This run uses the IHP SG13G2 PDK with a modified .lib file. The gates' delay, capacitance and power values were changed, so the results differ from those of the original IHP SG13G2. The other PDK files (.lef, .gds, wire RC) are unchanged.

File: src/rtl/ps2_keypad_if.sv
// Bundle of the PS/2 pins and the decoded keypad outputs.
// The keypad receiver uses the slave view; whatever drives the pins uses master.
interface ps2_keypad_if;
    logic       ps2_clk;
    logic       ps2_data;
    logic [9:0] keyinput;
    logic [7:0] code;
    logic       code_valid;
    logic       frame_err;

    modport master (
        output ps2_clk,
        output ps2_data,
        input  keyinput,
        input  code,
        input  code_valid,
        input  frame_err
    );

    modport slave (
        input  ps2_clk,
        input  ps2_data,
        output keyinput,
        output code,
        output code_valid,
        output frame_err
    );
endinterface

File: src/rtl/ps2_keypad.sv
// PS/2 keyboard receiver and GBA keypad mapper.
// Samples the raw PS/2 pins, assembles 11-bit frames with odd parity,
// tracks the E0/F0 prefixes and maintains an active-low KEYINPUT vector.
module ps2_keypad #(
    parameter int TIMEOUT_CYCLES = 50000
) (
    input  logic         clk,
    input  logic         rst,
    ps2_keypad_if.slave  bus
);

    localparam int CW = $clog2(TIMEOUT_CYCLES + 1);
    localparam logic [CW-1:0] TMO_LAST = CW'(TIMEOUT_CYCLES - 1);

    localparam logic [7:0] CODE_EXT = 8'hE0;
    localparam logic [7:0] CODE_BRK = 8'hF0;

    // Scan codes per KEYINPUT bit, bit 0 in the low byte:
    // L, R, Down, Up, Left, Right, Start, Select, B, A
    localparam logic [79:0] KEY_CODES = {
        8'h3C, 8'h44, 8'h72, 8'h75, 8'h6B, 8'h74, 8'h5A, 8'h66, 8'h3B, 8'h42
    };
    // Which keys need the E0 prefix (the four arrows)
    localparam logic [9:0] KEY_EXT = 10'b00_1111_0000;

    typedef enum logic [1:0] {
        IDLE,
        DATA,
        PARITY,
        STOP
    } state_t;

    // Synchronizers; idle bus level is high
    logic clk_s1_reg, clk_s2_reg, clk_prev_reg;
    logic dat_s1_reg, dat_s2_reg;
    logic fall;

    state_t        state_reg, state_next;
    logic [2:0]    bit_cnt_reg, bit_cnt_next;
    logic [7:0]    shift_reg, shift_next;
    logic          parity_reg, parity_next;
    logic [CW-1:0] tmo_reg, tmo_next;
    logic [7:0]    code_reg, code_next;
    logic          code_valid_reg, code_valid_next;
    logic          frame_err_reg, frame_err_next;

    logic          ext_reg, brk_reg;
    logic [9:0]    key_reg;
    logic [9:0]    hit;
    logic          is_prefix;

    // Two-flop synchronizers plus the previous clock sample for edge detect
    always_ff @(posedge clk) begin
        if (rst) begin
            clk_s1_reg   <= 1'b1;
            clk_s2_reg   <= 1'b1;
            clk_prev_reg <= 1'b1;
            dat_s1_reg   <= 1'b1;
            dat_s2_reg   <= 1'b1;
        end else begin
            clk_s1_reg   <= bus.ps2_clk;
            clk_s2_reg   <= clk_s1_reg;
            clk_prev_reg <= clk_s2_reg;
            dat_s1_reg   <= bus.ps2_data;
            dat_s2_reg   <= dat_s1_reg;
        end
    end

    assign fall = clk_prev_reg & ~clk_s2_reg;

    // Frame FSM state and datapath registers
    always_ff @(posedge clk) begin
        if (rst) begin
            state_reg      <= IDLE;
            bit_cnt_reg    <= 3'd0;
            shift_reg      <= 8'h00;
            parity_reg     <= 1'b0;
            tmo_reg        <= '0;
            code_reg       <= 8'h00;
            code_valid_reg <= 1'b0;
            frame_err_reg  <= 1'b0;
        end else begin
            state_reg      <= state_next;
            bit_cnt_reg    <= bit_cnt_next;
            shift_reg      <= shift_next;
            parity_reg     <= parity_next;
            tmo_reg        <= tmo_next;
            code_reg       <= code_next;
            code_valid_reg <= code_valid_next;
            frame_err_reg  <= frame_err_next;
        end
    end

    // Next-state logic: bit assembly on each falling edge, checks at stop, timeout
    always_comb begin
        state_next      = state_reg;
        bit_cnt_next    = bit_cnt_reg;
        shift_next      = shift_reg;
        parity_next     = parity_reg;
        tmo_next        = tmo_reg;
        code_next       = code_reg;
        code_valid_next = 1'b0;
        frame_err_next  = 1'b0;

        // Idle-time counter: only runs mid-frame, saturates at its last value
        if (state_reg == IDLE || fall) begin
            tmo_next = '0;
        end else if (tmo_reg != TMO_LAST) begin
            tmo_next = tmo_reg + 1'b1;
        end

        case (state_reg)
            IDLE: begin
                if (fall && !dat_s2_reg) begin
                    state_next   = DATA;
                    bit_cnt_next = 3'd0;
                end
            end
            DATA: begin
                if (fall) begin
                    shift_next   = {dat_s2_reg, shift_reg[7:1]};
                    bit_cnt_next = bit_cnt_reg + 3'd1;
                    if (bit_cnt_reg == 3'd7) begin
                        state_next = PARITY;
                    end
                end
            end
            PARITY: begin
                if (fall) begin
                    parity_next = dat_s2_reg;
                    state_next  = STOP;
                end
            end
            STOP: begin
                if (fall) begin
                    state_next = IDLE;
                    if (dat_s2_reg && ((^shift_reg) ^ parity_reg)) begin
                        code_next       = shift_reg;
                        code_valid_next = 1'b1;
                    end else begin
                        frame_err_next = 1'b1;
                    end
                end
            end
            default: state_next = IDLE;
        endcase

        // A stalled frame is abandoned; a falling edge in the same cycle wins
        if (state_reg != IDLE && !fall && tmo_reg == TMO_LAST) begin
            state_next     = IDLE;
            frame_err_next = 1'b1;
        end
    end

    // Per-key match against the scan code table
    generate
        for (genvar gi = 0; gi < 10; gi++) begin : g_key_match
            assign hit[gi] = (code_reg == KEY_CODES[gi*8 +: 8]) &&
                             (ext_reg == KEY_EXT[gi]);
        end
    endgenerate

    assign is_prefix = (code_reg == CODE_EXT) || (code_reg == CODE_BRK);

    // Prefix flags: set by E0/F0, cleared by any other byte or a bad frame
    always_ff @(posedge clk) begin
        if (rst) begin
            ext_reg <= 1'b0;
            brk_reg <= 1'b0;
        end else if (frame_err_reg) begin
            ext_reg <= 1'b0;
            brk_reg <= 1'b0;
        end else if (code_valid_reg) begin
            if (code_reg == CODE_EXT) begin
                ext_reg <= 1'b1;
            end else if (code_reg == CODE_BRK) begin
                brk_reg <= 1'b1;
            end else begin
                ext_reg <= 1'b0;
                brk_reg <= 1'b0;
            end
        end
    end

    // Key state: a matched key takes the break flag (1 = released), others hold
    always_ff @(posedge clk) begin
        if (rst) begin
            key_reg <= 10'h3FF;
        end else if (code_valid_reg && !is_prefix) begin
            for (int i = 0; i < 10; i++) begin
                if (hit[i]) begin
                    key_reg[i] <= brk_reg;
                end
            end
        end
    end

    assign bus.keyinput   = key_reg;
    assign bus.code       = code_reg;
    assign bus.code_valid = code_valid_reg;
    assign bus.frame_err  = frame_err_reg;

endmodule

File: src/flat_wrapper.sv
// flat-port wrapper written by rule: the top's interface ports become plain ports
module ps2_keypad_flat 
#(
    parameter int TIMEOUT_CYCLES = 50000
)
  (clk, rst, bus_ps2_clk, bus_ps2_data, bus_keyinput, bus_code, bus_code_valid, bus_frame_err);
  ps2_keypad_if bus_i ();
  input  logic clk;
  input  logic rst;
  input wire logic [$bits(bus_i.ps2_clk)-1:0] bus_ps2_clk;
  input wire logic [$bits(bus_i.ps2_data)-1:0] bus_ps2_data;
  output wire logic [$bits(bus_i.keyinput)-1:0] bus_keyinput;
  output wire logic [$bits(bus_i.code)-1:0] bus_code;
  output wire logic [$bits(bus_i.code_valid)-1:0] bus_code_valid;
  output wire logic [$bits(bus_i.frame_err)-1:0] bus_frame_err;
  assign bus_i.ps2_clk = bus_ps2_clk;
  assign bus_i.ps2_data = bus_ps2_data;
  assign bus_keyinput = bus_i.keyinput;
  assign bus_code = bus_i.code;
  assign bus_code_valid = bus_i.code_valid;
  assign bus_frame_err = bus_i.frame_err;
  ps2_keypad #(.TIMEOUT_CYCLES(TIMEOUT_CYCLES)) u_core (.clk(clk), .rst(rst), .bus(bus_i));
endmodule
File: config.mk
export PLATFORM = ihp-sg13g2
export DESIGN_NAME = ps2_keypad_flat
export DESIGN_NICKNAME = d
export VERILOG_FILES = /design/src/rtl/ps2_keypad_if.sv /design/src/rtl/ps2_keypad.sv /design/src/flat_wrapper.sv
export SDC_FILE = /design/constraint.sdc
export NUM_CORES = 1
export LEC_CHECK = 0
export ABC_AREA = 0
export BUFFER_PORTS_ARGS = -buffer_cell sg13g2_buf_4
export CAP_MARGIN = 20
export CORE_MARGIN = 25
export CORE_UTILIZATION = 50
export CTS_CLUSTER_DIAMETER = 50
export DETAILED_ROUTE_END_ITERATION = 8
export LIB_FILES = /design/modified/sg13g2_stdcell_typ_1p20V_25C.lib
export PLACE_DENSITY = 0.73
export SYNTH_ARGS = -nofsm -noshare
export SYNTH_HDL_FRONTEND = slang
export SYNTH_SLANG_ARGS = --single-unit
File: constraint.sdc
create_clock -name clk -period 2.5 [get_ports clk]
set_clock_uncertainty 0.15 [all_clocks]
set_input_delay 0.125 -clock clk [delete_from_list [all_inputs] [get_ports clk]]
set_output_delay 0.125 -clock clk [all_outputs]
set_load 0.05 [all_outputs]
File: ihp-sg13g2_excerpts/config.mk
# Some lines of ihp-sg13g2/config.mk
# The design's config.mk overrides what is set with ?=.
export DONT_USE_CELLS += \
sg13g2_lgcp_1 \
sg13g2_sighold \
sg13g2_slgcp_1 \
sg13g2_dfrbp_2
export CORE_MARGIN ?= 17.5
export PLACE_DENSITY ?= 0.65
export MIN_ROUTING_LAYER    ?= Metal2
export MAX_ROUTING_LAYER    ?= Metal5
File: ihp-sg13g2_excerpts/tech.lef
# Some lines of ihp-sg13g2/lef/sg13g2_tech.lef
LAYER Metal2
  TYPE ROUTING ;
  DIRECTION VERTICAL ;
  PITCH 0.48 ;
  WIDTH 0.20 ;
END Metal2
LAYER Metal3
  TYPE ROUTING ;
  DIRECTION HORIZONTAL ;
  PITCH 0.42 ;
  WIDTH 0.20 ;
END Metal3
LAYER Metal4
  TYPE ROUTING ;
  DIRECTION VERTICAL ;
  PITCH 0.48 ;
  WIDTH 0.20 ;
END Metal4
LAYER Metal5
  TYPE ROUTING ;
  DIRECTION HORIZONTAL ;
  PITCH 0.42 ;
  WIDTH 0.20 ;
END Metal5
# Some lines of ihp-sg13g2/lef/sg13g2_stdcell.lef
SITE CoreSite
  CLASS CORE ;
  SIZE 0.48 BY 3.78 ;
END CoreSite
File: ihp-sg13g2_excerpts/setRC.tcl
# Some lines of ihp-sg13g2/setRC.tcl
# Resistance in kohm and capacitance in pF, per um of wire. Final timing uses extracted values instead.
set_layer_rc -layer Metal2 -resistance 2.53519E-03 -capacitance 1.69121E-04
set_layer_rc -layer Metal3 -resistance 1.54329E-03 -capacitance 1.82832E-04
set_layer_rc -layer Metal4 -resistance 6.31424E-04 -capacitance 1.66454E-04
set_layer_rc -layer Metal5 -resistance 6.84051E-04 -capacitance 8.57431E-05
set_wire_rc -signal -resistance 2.07259E-03 -capacitance 1.73072E-04
set_wire_rc -clock -resistance 2.48603E-03 -capacitance 1.44812E-04
File: ihp-sg13g2_excerpts/modified/cells.lib
/* modified .lib: these are not the original PDK's values */
/* Excerpt of the modified library that the flow read. Cells: for some kinds of gate, the type with
   the most instances after synthesis. Some cells of the worst setup path after layout are included.
   Delay tables are given for some arcs of that path, cut to the rows and columns near its slews and
   loads. Where several tables fit an arc's edges, the slowest sets its delay; tables that set no
   delay on this path are left out. Further tables are examples, with their first few index points
   only. Everything else is left out. */
/* /design/modified/sg13g2_stdcell_typ_1p20V_25C.lib (modified) */
library (sg13g2_stdcell_typ_1p20V_25C) {
  delay_model : table_lookup;
  capacitive_load_unit (1,pf);
  leakage_power_unit : "1pW";
  time_unit : "1ns";
  voltage_unit : "1V";
  nom_voltage : 1.2;
  power_lut_template (POWER_7x7ds1) {
    variable_1 : input_transition_time;
    variable_2 : total_output_net_capacitance;
  }
  lu_table_template (TIMING_DELAY_7x7ds1) {
    variable_1 : input_net_transition;
    variable_2 : total_output_net_capacitance;
  }
  power_lut_template (passive_POWER_7x1ds1) {
    variable_1 : input_transition_time;
  }
  cell (sg13g2_a21oi_1) {
    area : 9.072;
    cell_leakage_power : 137.372;
    pin (Y) {
      direction : "output";
      function : "!((A1*A2)+B1)";
      timing () {
        related_pin : "A1";
        timing_sense : negative_unate;
        timing_type : combinational;
        cell_rise (TIMING_DELAY_7x7ds1) {
          index_1 ("0.0186, 0.0966, 0.174");
          index_2 ("0.001, 0.0234");
          values ( \
            "0.0572304, 0.218018", \
            "0.0886303, 0.257618", \
            "0.105819, 0.290911" \
          );
        }
      }
    }
    pin (A1) {
      direction : "input";
      capacitance : 0.00247141;
    }
    pin (A2) {
      direction : "input";
      capacitance : 0.00250058;
    }
    pin (B1) {
      direction : "input";
      capacitance : 0.0023602;
    }
  }
  cell (sg13g2_and2_1) {
    area : 9.072;
    cell_leakage_power : 209.167;
    pin (X) {
      direction : "output";
      function : "(A*B)";
      timing () {
        related_pin : "A";
        timing_sense : positive_unate;
        timing_type : combinational;
        cell_rise (TIMING_DELAY_7x7ds1) {
          index_1 ("0.0186, 0.0966, 0.174");
          index_2 ("0.001, 0.0234, 0.039");
          values ( \
            "0.0483972, 0.0986099, 0.130513", \
            "0.0718957, 0.122819, 0.154667", \
            "0.087316, 0.138842, 0.170855" \
          );
        }
      }
    }
    pin (A) {
      direction : "input";
      capacitance : 0.00226288;
    }
    pin (B) {
      direction : "input";
      capacitance : 0.00225715;
    }
  }
  cell (sg13g2_buf_1) {
    area : 7.2576;
    cell_leakage_power : 229.459;
    pin (X) {
      direction : "output";
      function : "A";
      timing () {
        related_pin : "A";
        timing_sense : positive_unate;
        timing_type : combinational;
        cell_rise (TIMING_DELAY_7x7ds1) {
          index_1 ("0.0186, 0.0966, 0.174");
          index_2 ("0.001, 0.0234");
          values ( \
            "0.0651082, 0.151063", \
            "0.108696, 0.195489", \
            "0.135962, 0.22372" \
          );
        }
      }
    }
    pin (A) {
      direction : "input";
      capacitance : 0.00226339;
    }
  }
  cell (sg13g2_dfrbpq_1) {
    area : 48.9888;
    cell_leakage_power : 638.145;
    pin (Q) {
      direction : "output";
      function : "IQ";
      timing () {
        related_pin : "CLK";
        timing_sense : non_unate;
        timing_type : rising_edge;
        cell_rise (TIMING_DELAY_7x7ds1) {
          index_1 ("0.0186, 0.0966");
          index_2 ("0.0234, 0.039");
          values ( \
            "0.290238, 0.346982", \
            "0.34021, 0.397106" \
          );
        }
      }
    }
    pin (CLK) {
      direction : "input";
      capacitance : 0.00227114;
      internal_power () {
        rise_power (passive_POWER_7x1ds1) {
          index_1 ("0.0186, 0.0966");
          values ( \
            "0.0186691, 0.0180162" \
          );
        }
      }
    }
    pin (D) {
      direction : "input";
      capacitance : 0.00116409;
    }
    pin (RESET_B) {
      direction : "input";
      capacitance : 0.00417106;
    }
    ff (IQ,IQN) {
      clear : "RESET_B'";
      clocked_on : "CLK";
      next_state : "D";
    }
  }
  cell (sg13g2_inv_1) {
    area : 5.4432;
    cell_leakage_power : 79.384;
    pin (Y) {
      direction : "output";
      function : "!(A)";
      timing () {
        related_pin : "A";
        timing_sense : negative_unate;
        timing_type : combinational;
        cell_rise (TIMING_DELAY_7x7ds1) {
          index_1 ("0.0186, 0.0966, 0.174");
          index_2 ("0.001, 0.0234");
          values ( \
            "0.0246776, 0.101876", \
            "0.0478001, 0.152855", \
            "0.0593512, 0.193236" \
          );
        }
      }
    }
    pin (A) {
      direction : "input";
      capacitance : 0.00332624;
    }
  }
  cell (sg13g2_mux2_1) {
    area : 18.144;
    cell_leakage_power : 305.46;
    pin (X) {
      direction : "output";
      function : "(!S*A0)+(S*A1)";
      timing () {
        related_pin : "A0";
        timing_sense : positive_unate;
        timing_type : combinational;
        cell_rise (TIMING_DELAY_7x7ds1) {
          index_1 ("0.0186, 0.0966, 0.174");
          index_2 ("0.001, 0.0234, 0.039");
          values ( \
            "0.074652, 0.141382, 0.183326", \
            "0.108209, 0.175254, 0.217289", \
            "0.131045, 0.198933, 0.241104" \
          );
        }
      }
      internal_power () {
        related_pin : "S";
        rise_power (POWER_7x7ds1) {
          index_1 ("0.0186, 0.0966");
          index_2 ("0.001, 0.0234");
          values ( \
            "0.00998445, 0.0104031", \
            "0.00988397, 0.0102814" \
          );
        }
      }
    }
    pin (A0) {
      direction : "input";
      capacitance : 0.00225225;
    }
    pin (A1) {
      direction : "input";
      capacitance : 0.00233653;
    }
    pin (S) {
      direction : "input";
      capacitance : 0.00409075;
    }
  }
  cell (sg13g2_nand2_1) {
    area : 7.2576;
    cell_leakage_power : 150.304;
    pin (Y) {
      direction : "output";
      function : "!(A*B)";
    }
    pin (A) {
      direction : "input";
      capacitance : 0.00291479;
    }
    pin (B) {
      direction : "input";
      capacitance : 0.0030079;
    }
  }
  cell (sg13g2_nand4_1) {
    area : 10.8864;
    pin (Y) {
      direction : "output";
      function : "!(A*B*C*D)";
      timing () {
        related_pin : "A";
        timing_sense : negative_unate;
        timing_type : combinational;
        cell_fall (TIMING_DELAY_7x7ds1) {
          index_1 ("0.0966, 0.174, 0.3294");
          index_2 ("0.0234, 0.039");
          values ( \
            "0.328791, 0.478807", \
            "0.369349, 0.520309", \
            "0.442645, 0.601116" \
          );
        }
      }
      timing () {
        related_pin : "D";
        timing_sense : negative_unate;
        timing_type : combinational;
        cell_fall (TIMING_DELAY_7x7ds1) {
          index_1 ("0.0966, 0.174, 0.3294, 0.6408");
          index_2 ("0.001, 0.0234, 0.039");
          values ( \
            "0.132729, 0.353782, 0.503732", \
            "0.15433, 0.382392, 0.532998", \
            "0.186038, 0.431898, 0.586292", \
            "0.228913, 0.5153, 0.680273" \
          );
        }
      }
    }
    pin (A) {
      direction : "input";
      capacitance : 0.00289974;
    }
    pin (B) {
      direction : "input";
      capacitance : 0.00304044;
    }
    pin (C) {
      direction : "input";
      capacitance : 0.00305936;
    }
    pin (D) {
      direction : "input";
      capacitance : 0.00302933;
    }
  }
  cell (sg13g2_nor2_2) {
    area : 10.8864;
    pin (Y) {
      direction : "output";
      function : "!(A+B)";
      timing () {
        related_pin : "B";
        timing_sense : negative_unate;
        timing_type : combinational;
        cell_rise (TIMING_DELAY_7x7ds1) {
          index_1 ("0.0186, 0.0966");
          index_2 ("0.001, 0.0234");
          values ( \
            "0.0264018, 0.0844196", \
            "0.0438472, 0.113256" \
          );
        }
      }
    }
    pin (A) {
      direction : "input";
      capacitance : 0.00632562;
    }
    pin (B) {
      direction : "input";
      capacitance : 0.00610871;
    }
  }
  cell (sg13g2_nor2b_1) {
    area : 9.072;
    cell_leakage_power : 204.505;
    pin (Y) {
      direction : "output";
      function : "!(A+!B_N)";
      internal_power () {
        related_pin : "B_N";
        rise_power (POWER_7x7ds1) {
          index_1 ("0.0186, 0.0966");
          index_2 ("0.001, 0.0234");
          values ( \
            "0.00467145, 0.00485052", \
            "0.00456478, 0.004794" \
          );
        }
      }
    }
    pin (A) {
      direction : "input";
      capacitance : 0.00318659;
    }
    pin (B_N) {
      direction : "input";
      capacitance : 0.00246986;
    }
  }
  cell (sg13g2_nor4_2) {
    area : 21.7728;
    pin (Y) {
      direction : "output";
      function : "!(A+B+C+D)";
      timing () {
        related_pin : "B";
        timing_sense : negative_unate;
        timing_type : combinational;
        cell_rise (TIMING_DELAY_7x7ds1) {
          index_1 ("0.3294, 0.6408");
          index_2 ("0.001, 0.0468");
          values ( \
            "0.14538, 0.398996", \
            "0.168713, 0.45989" \
          );
        }
      }
    }
    pin (A) {
      direction : "input";
      capacitance : 0.00627718;
    }
    pin (B) {
      direction : "input";
      capacitance : 0.0062317;
    }
    pin (C) {
      direction : "input";
      capacitance : 0.00618255;
    }
    pin (D) {
      direction : "input";
      capacitance : 0.00603203;
    }
  }
  cell (sg13g2_o21ai_1) {
    area : 9.072;
    cell_leakage_power : 189.96;
    pin (Y) {
      direction : "output";
      function : "!((A1+A2)*B1)";
      timing () {
        related_pin : "A1";
        timing_sense : negative_unate;
        timing_type : combinational;
        cell_rise (TIMING_DELAY_7x7ds1) {
          index_1 ("0.0186, 0.0966");
          index_2 ("0.001, 0.0234, 0.039");
          values ( \
            "0.0481259, 0.161011, 0.238308", \
            "0.0686508, 0.184343, 0.261844" \
          );
        }
      }
    }
    pin (A1) {
      direction : "input";
      capacitance : 0.00313554;
    }
    pin (A2) {
      direction : "input";
      capacitance : 0.00310676;
    }
    pin (B1) {
      direction : "input";
      capacitance : 0.00298496;
    }
  }
  cell (sg13g2_or2_1) {
    area : 9.072;
    cell_leakage_power : 134.427;
    pin (X) {
      direction : "output";
      function : "(A+B)";
      timing () {
        related_pin : "A";
        timing_sense : positive_unate;
        timing_type : combinational;
        cell_rise (TIMING_DELAY_7x7ds1) {
          index_1 ("0.0186, 0.0966, 0.174");
          index_2 ("0.001, 0.0234, 0.039");
          values ( \
            "0.0631307, 0.137022, 0.185667", \
            "0.104754, 0.179231, 0.227936", \
            "0.131597, 0.207048, 0.255706" \
          );
        }
      }
    }
    pin (A) {
      direction : "input";
      capacitance : 0.00207375;
    }
    pin (B) {
      direction : "input";
      capacitance : 0.00192958;
    }
  }
  cell (sg13g2_tiehi) {
    area : 7.2576;
    cell_leakage_power : 72.002;
    pin (L_HI) {
      direction : "output";
      function : "1";
    }
  }
  cell (sg13g2_xnor2_1) {
    area : 14.5152;
    cell_leakage_power : 375.9;
    pin (Y) {
      direction : "output";
      function : "!(A^B)";
    }
    pin (A) {
      direction : "input";
      capacitance : 0.00612775;
    }
    pin (B) {
      direction : "input";
      capacitance : 0.00554626;
    }
  }
  cell (sg13g2_xor2_1) {
    area : 14.5152;
    pin (X) {
      direction : "output";
      function : "(A^B)";
      timing () {
        related_pin : "B";
        timing_sense : positive_unate;
        timing_type : combinational;
        when : "!A";
        cell_fall (TIMING_DELAY_7x7ds1) {
          index_1 ("0.0186, 0.0966, 0.174");
          index_2 ("0.001, 0.0234, 0.039");
          values ( \
            "0.0809645, 0.141876, 0.177067", \
            "0.112178, 0.174534, 0.210026", \
            "0.133433, 0.197358, 0.233275" \
          );
        }
      }
    }
    pin (A) {
      direction : "input";
      capacitance : 0.00626234;
    }
    pin (B) {
      direction : "input";
      capacitance : 0.00559781;
    }
  }
}
The following results are with the modified .lib, not the original.
Cells and area after synthesis, for the excerpt's cell types
{ "synth_cells_by_type": {"columns": ["lib_cell", "n", "total_area_um2"], "rows": [
  ["dfrbpq_1", 57, 2792.4],
  ["nand2_1", 36, 261.3],
  ["nor2b_1", 29, 263.1],
  ["mux2_1", 21, 381.0],
  ["a21oi_1", 19, 172.4],
  ["or2_1", 16, 145.2],
  ["xnor2_1", 11, 159.7],
  ["nand4_1", 11, 119.8],
  ["inv_1", 10, 54.4],
  ["buf_1", 8, 58.1],
  ["xor2_1", 7, 101.6],
  ["o21ai_1", 7, 63.5],
  ["and2_1", 5, 45.4],
  ["nor2_2", 2, 21.8],
  ["nor4_2", 1, 21.8],
  ["tiehi", 1, 7.3],
  ["other types (16)", 70, 644.1],
  ["total", 311, 5312.5]
]} }

Worst setup path after layout, arc by arc
Loads are pin plus wire capacitance. Wire resistance can move a delay away from a plain table lookup.
{ "layout_path_start": {"kind": "flip-flop to flip-flop", "launch_clock_arrival_ns": 0.4396} }
{ "layout_arcs": {"columns": ["lib_cell", "pins", "edge_in_out", "input_wire_delay_ns", "in_slew_ns", "output_load_pF", "cell_delay_ns", "t_out_ns"], "rows": [
  ["dfrbpq_1", "CLK -> Q", "rise -> rise", 0.0000, 0.0418, 0.0235, 0.3054, 0.7450],
  ["nand4_1", "A -> Y", "rise -> fall", 0.0001, 0.1328, 0.0368, 0.4765, 1.2216],
  ["nor4_2", "B -> Y", "fall -> rise", 0.0005, 0.5142, 0.0250, 0.3040, 1.5262],
  ["nand4_1", "D -> Y", "rise -> fall", 0.0001, 0.2508, 0.0074, 0.2371, 1.7633],
  ["xor2_1", "B -> X", "fall -> fall", 0.0001, 0.1564, 0.0066, 0.1444, 1.9078],
  ["nor2_2", "B -> Y", "fall -> rise", 0.0001, 0.0787, 0.0022, 0.0435, 1.9514]
]} }
{ "layout_path_end": {"arrival_ns": 1.9514, "required_ns": 2.6385, "slack_ns": 0.6871} }

The following results are with the modified .lib, not the original.
==> results_dict.tcl <==
set metrics [dict create \
    synth.area.top_cells "dfrbpq_1 (53%), mux2_1 (7.2%), nor2b_1 (5.0%)" \
    clockBufferDepth 2 \
    path_cells "nand4_1, nor4_2, nand4_1, xor2_1, nor2_2" \
    drc_errors 0 \
    boundaryPins 24 \
    fin_crit_ns 1.81 \
    fin_nets 417 \
    ant_nets 0 \
    synth_cell_types 32 \
    area_growth_pct 23.1 \
    n_antenna_cell 0 \
    num_rows 26 \
    netlist_instances 311 \
    ff2ff_path_depth 5 \
    num_tap_cells 0 \
    cts_made_buffers 17 \
    h-tree-depth 4 \
    status "finished with violations" \
    detail_route.iter0.violations 156 \
    final_core_util_pct 65.1 \
    crit_type "reg -> reg" \
    start_kind "register" \
    postSynthAreaPerCell_um2 17.1 \
    dieHeight_um 153 \
    drt-vias-per-instance 5.28 \
    routedWlPerCell_um 18.9 \
    timing.fmax_ghz 0.552 \
    groute.usage.overall_pct 4.97 \
    pwr-share-seq_pct 66.6 \
    die_x_um 153 \
    internal-power_uw 2780 \
    synth_seq_area_share_pct 52.6 \
    switching_share_pct 8.72 \
    cp_num_cells 5 \
    tns_ns 0 \
    fin_ws_ns 0.687 \
    drtPass1Iterations 4 \
    grt_pass1_vias 2290 \
    finalCritPeriodShare_pct 72.5 \
    rsz0062_at_grt "false" \
    cp_common_cell "nand4_1" \
    use_metal4_pct 0 \
    ys_ff_latch 57 \
    setup_violations 0 \
    max_cap_viol_count 0 \
    crit_slowest_cell "nand4_1" \
    numClockSinks 57 \
    cts_tree "done" \
    vias 2208 \
    tightest_slew_ns 0.514 \
    synth.largest_area_cell "dfrbpq_1" \
    routabilityCongestion 0.492 \
    wirelength_um 7920 \
    r2r_slack_ns 0.69 \
    yosysMostFrequentCell "dfrbpq_1" \
    critPathMaxStageDelay_ns 0.48 \
    peakVddDrop_v 0.00331 \
    power.switching_uw 266 \
    pre_cts_slack_ns 0.729 \
    combPwrFrac_pct 1.0 \
    grt_pass1_wl_um 13400 \
    p_clk_share_pct 32.3 \
    dpl.hpwl_um 6200 \
    endpoint "u_core.tmo_reg[14]$_SDFFE_PP0P_" \
    metal2_usage_pct 13.1 \
    clock_latency_ns 0.44 \
    path_delay_family "simple AND/OR/NAND/NOR gates" \
    leakagePower_uw 0.339 \
    cp-end-kind "register" \
    r2r_start "u_core.tmo_reg[0]$_SDFFE_PP0P_" \
    largest_reg_flops 16 \
    synth_top_area_share_pct 52.6 \
    startpoint "u_core.tmo_reg[0]$_SDFFE_PP0P_" \
    busiest_layer "Metal2" \
    drv_fanout 1 \
    path_clk_slew_ns 0.04 \
    ys_dominant_reg_cell "dfrbpq_1" \
    drv_slew 0 \
    critical_path_peak_fanout 8 \
    required_ns 2.64 \
    p_total_uw 3050 \
    power_density_mw_per_mm2 467 \
    root_buffer "buf_4" \
    start_util_pct 52.9 \
    hold_viol_final 0 \
    arrival_ns 1.95 \
    die_area_mm2 0.0234 \
    port_buffers 23 \
    violations "max-fanout violations" \
    grt.overflow.total 0 \
    relSlewSlack_pct 79.5 \
    whs_ns 0.218 \
    antenna_found_initial 0 \
    grt_max_degree 17 \
    rr_endpoint "u_core.tmo_reg[14]$_SDFFE_PP0P_" \
    design.core.area_mm2 0.0100 \
    hold_class "reg -> reg" \
    path_buf_inv 0 \
    synth_common_cells "dfrbpq_1 (57), nand2_1 (36), nor2b_1 (29)" \
    ys_warn_count 1 \
    drive_above_1_share_pct 10.8 \
    syn-cell-area_mm2 0.00531 \
    grtUsagemetal3_pct 7.41 \
]
-- metal layers --
metal	wire length, um	vias up
Metal3	3240	23
Metal5	0	-
Metal4	88	0
Metal1	-	1243
Metal2	4590	942
-- timing repair --
| action | in CTS | in global routing |
|---|---|---|
| hold buffers | 3 | 0 |
| resized for setup | 0 | 0 |
| setup buffers | 0 | 0 |
| endpoints found under the hold margin | 25 | 0 |
-- cells in the final DEF (no fill, tap or decap) --
| cell type | instances |
|---|---|
| dfrbpq_1 | 57 |
| tiehi | 57 |
| nand2_1 | 36 |
| nor2b_1 | 29 |
| nor2_1 | 28 |
| buf_4 | 24 |
| mux2_1 | 21 |
| buf_1 | 20 |
| a21oi_1 | 19 |
| or2_1 | 16 |
| buf_8 | 16 |
| nand3_1 | 11 |
| nand4_1 | 11 |
| xnor2_1 | 11 |
| inv_1 | 10 |
| o21ai_1 | 7 |
| xor2_1 | 7 |
| nand2b_1 | 6 |
| nor3_1 | 6 |
| and2_1 | 5 |
| nor4_1 | 4 |
| dlygate4sd3_1 | 3 |
| nand3b_1 | 2 |
| and4_1 | 2 |
| nor2_2 | 2 |
| nor2b_2 | 1 |
| nor4_2 | 1 |
| or4_1 | 1 |
| a22oi_1 | 1 |
| a221oi_1 | 1 |
| or3_2 | 1 |
| a21o_1 | 1 |
| and3_1 | 1 |
-- power by group through the flow --
stage / combinational, uW / sequential (uW) / clock, uW
after global routing: 36.5 / 2030 / 1050
after detailed placement: 26.2 / 2060 / 0
after floorplan: 18.4 / 2060 / 0
after CTS: 30.3 / 2030 / 1000
after global placement: 26.1 / 2060 / 0
final: 31.5 / 2030 / 986
-- cell families after synthesis --
group                     synth area share [%]
AOI/OAI and AO/OA                         5.16
muxes                                     7.17
and+or+nand+nor                           27.2
other                                    0.137
xor gates and xnor gates                  4.92
DFF                                       52.6
buffers and inverters                     2.90
-- final cells by class --
| class | count | area, um2 |
|---|---|---|
| Tie cell | 57 | 414 |
| Sequential cell | 57 | 2790 |
| Multi-Input combinational cell | 231 | 2360 |
| Clock buffer | 24 | 443 |
| Inverter | 10 | 54.4 |
| Timing Repair Buffer | 39 | 477 |
| Fill cell | 512 | 3510 |
-- stage by stage --
step / instance area [um2] / instances
2_1_floorplan: 5720 / 367
3_3_place_gp: 6050 / 391
5_1_grt: 6540 / 418
4_1_cts: 6540 / 418
3_5_place_dp: 6050 / 391
6_report: 6540 / 418
-- worst min-delay path by stage --
stage	startpoint	end	slack [ns]	depth (start not counted)
4_1_cts	rst	u_core.shift_reg[7]$_SDFFE_PP0P_	0.22	3
3_5_place_dp	rst	u_core.shift_reg[0]$_SDFFE_PP0P_	0.19	2
5_1_grt	rst	u_core.shift_reg[7]$_SDFFE_PP0P_	0.21	3
3_3_place_gp	rst	u_core.shift_reg[0]$_SDFFE_PP0P_	0.18	2
6_report	u_core.clk_s1_reg$_SDFF_PP1_	u_core.clk_s2_reg$_SDFF_PP1_	0.22	1
2_1_floorplan	bus_ps2_clk	u_core.clk_s1_reg$_SDFF_PP1_	0.10	1
-- worst reg2reg max path: stages, from the launching register on --
cell and delay [ns]:
dfrbpq_1 0.31, nand4_1 0.48, nor4_2 0.30, nand4_1 0.24
xor2_1 0.14, nor2_2 0.04
Power figures use the tool's default switching activity.
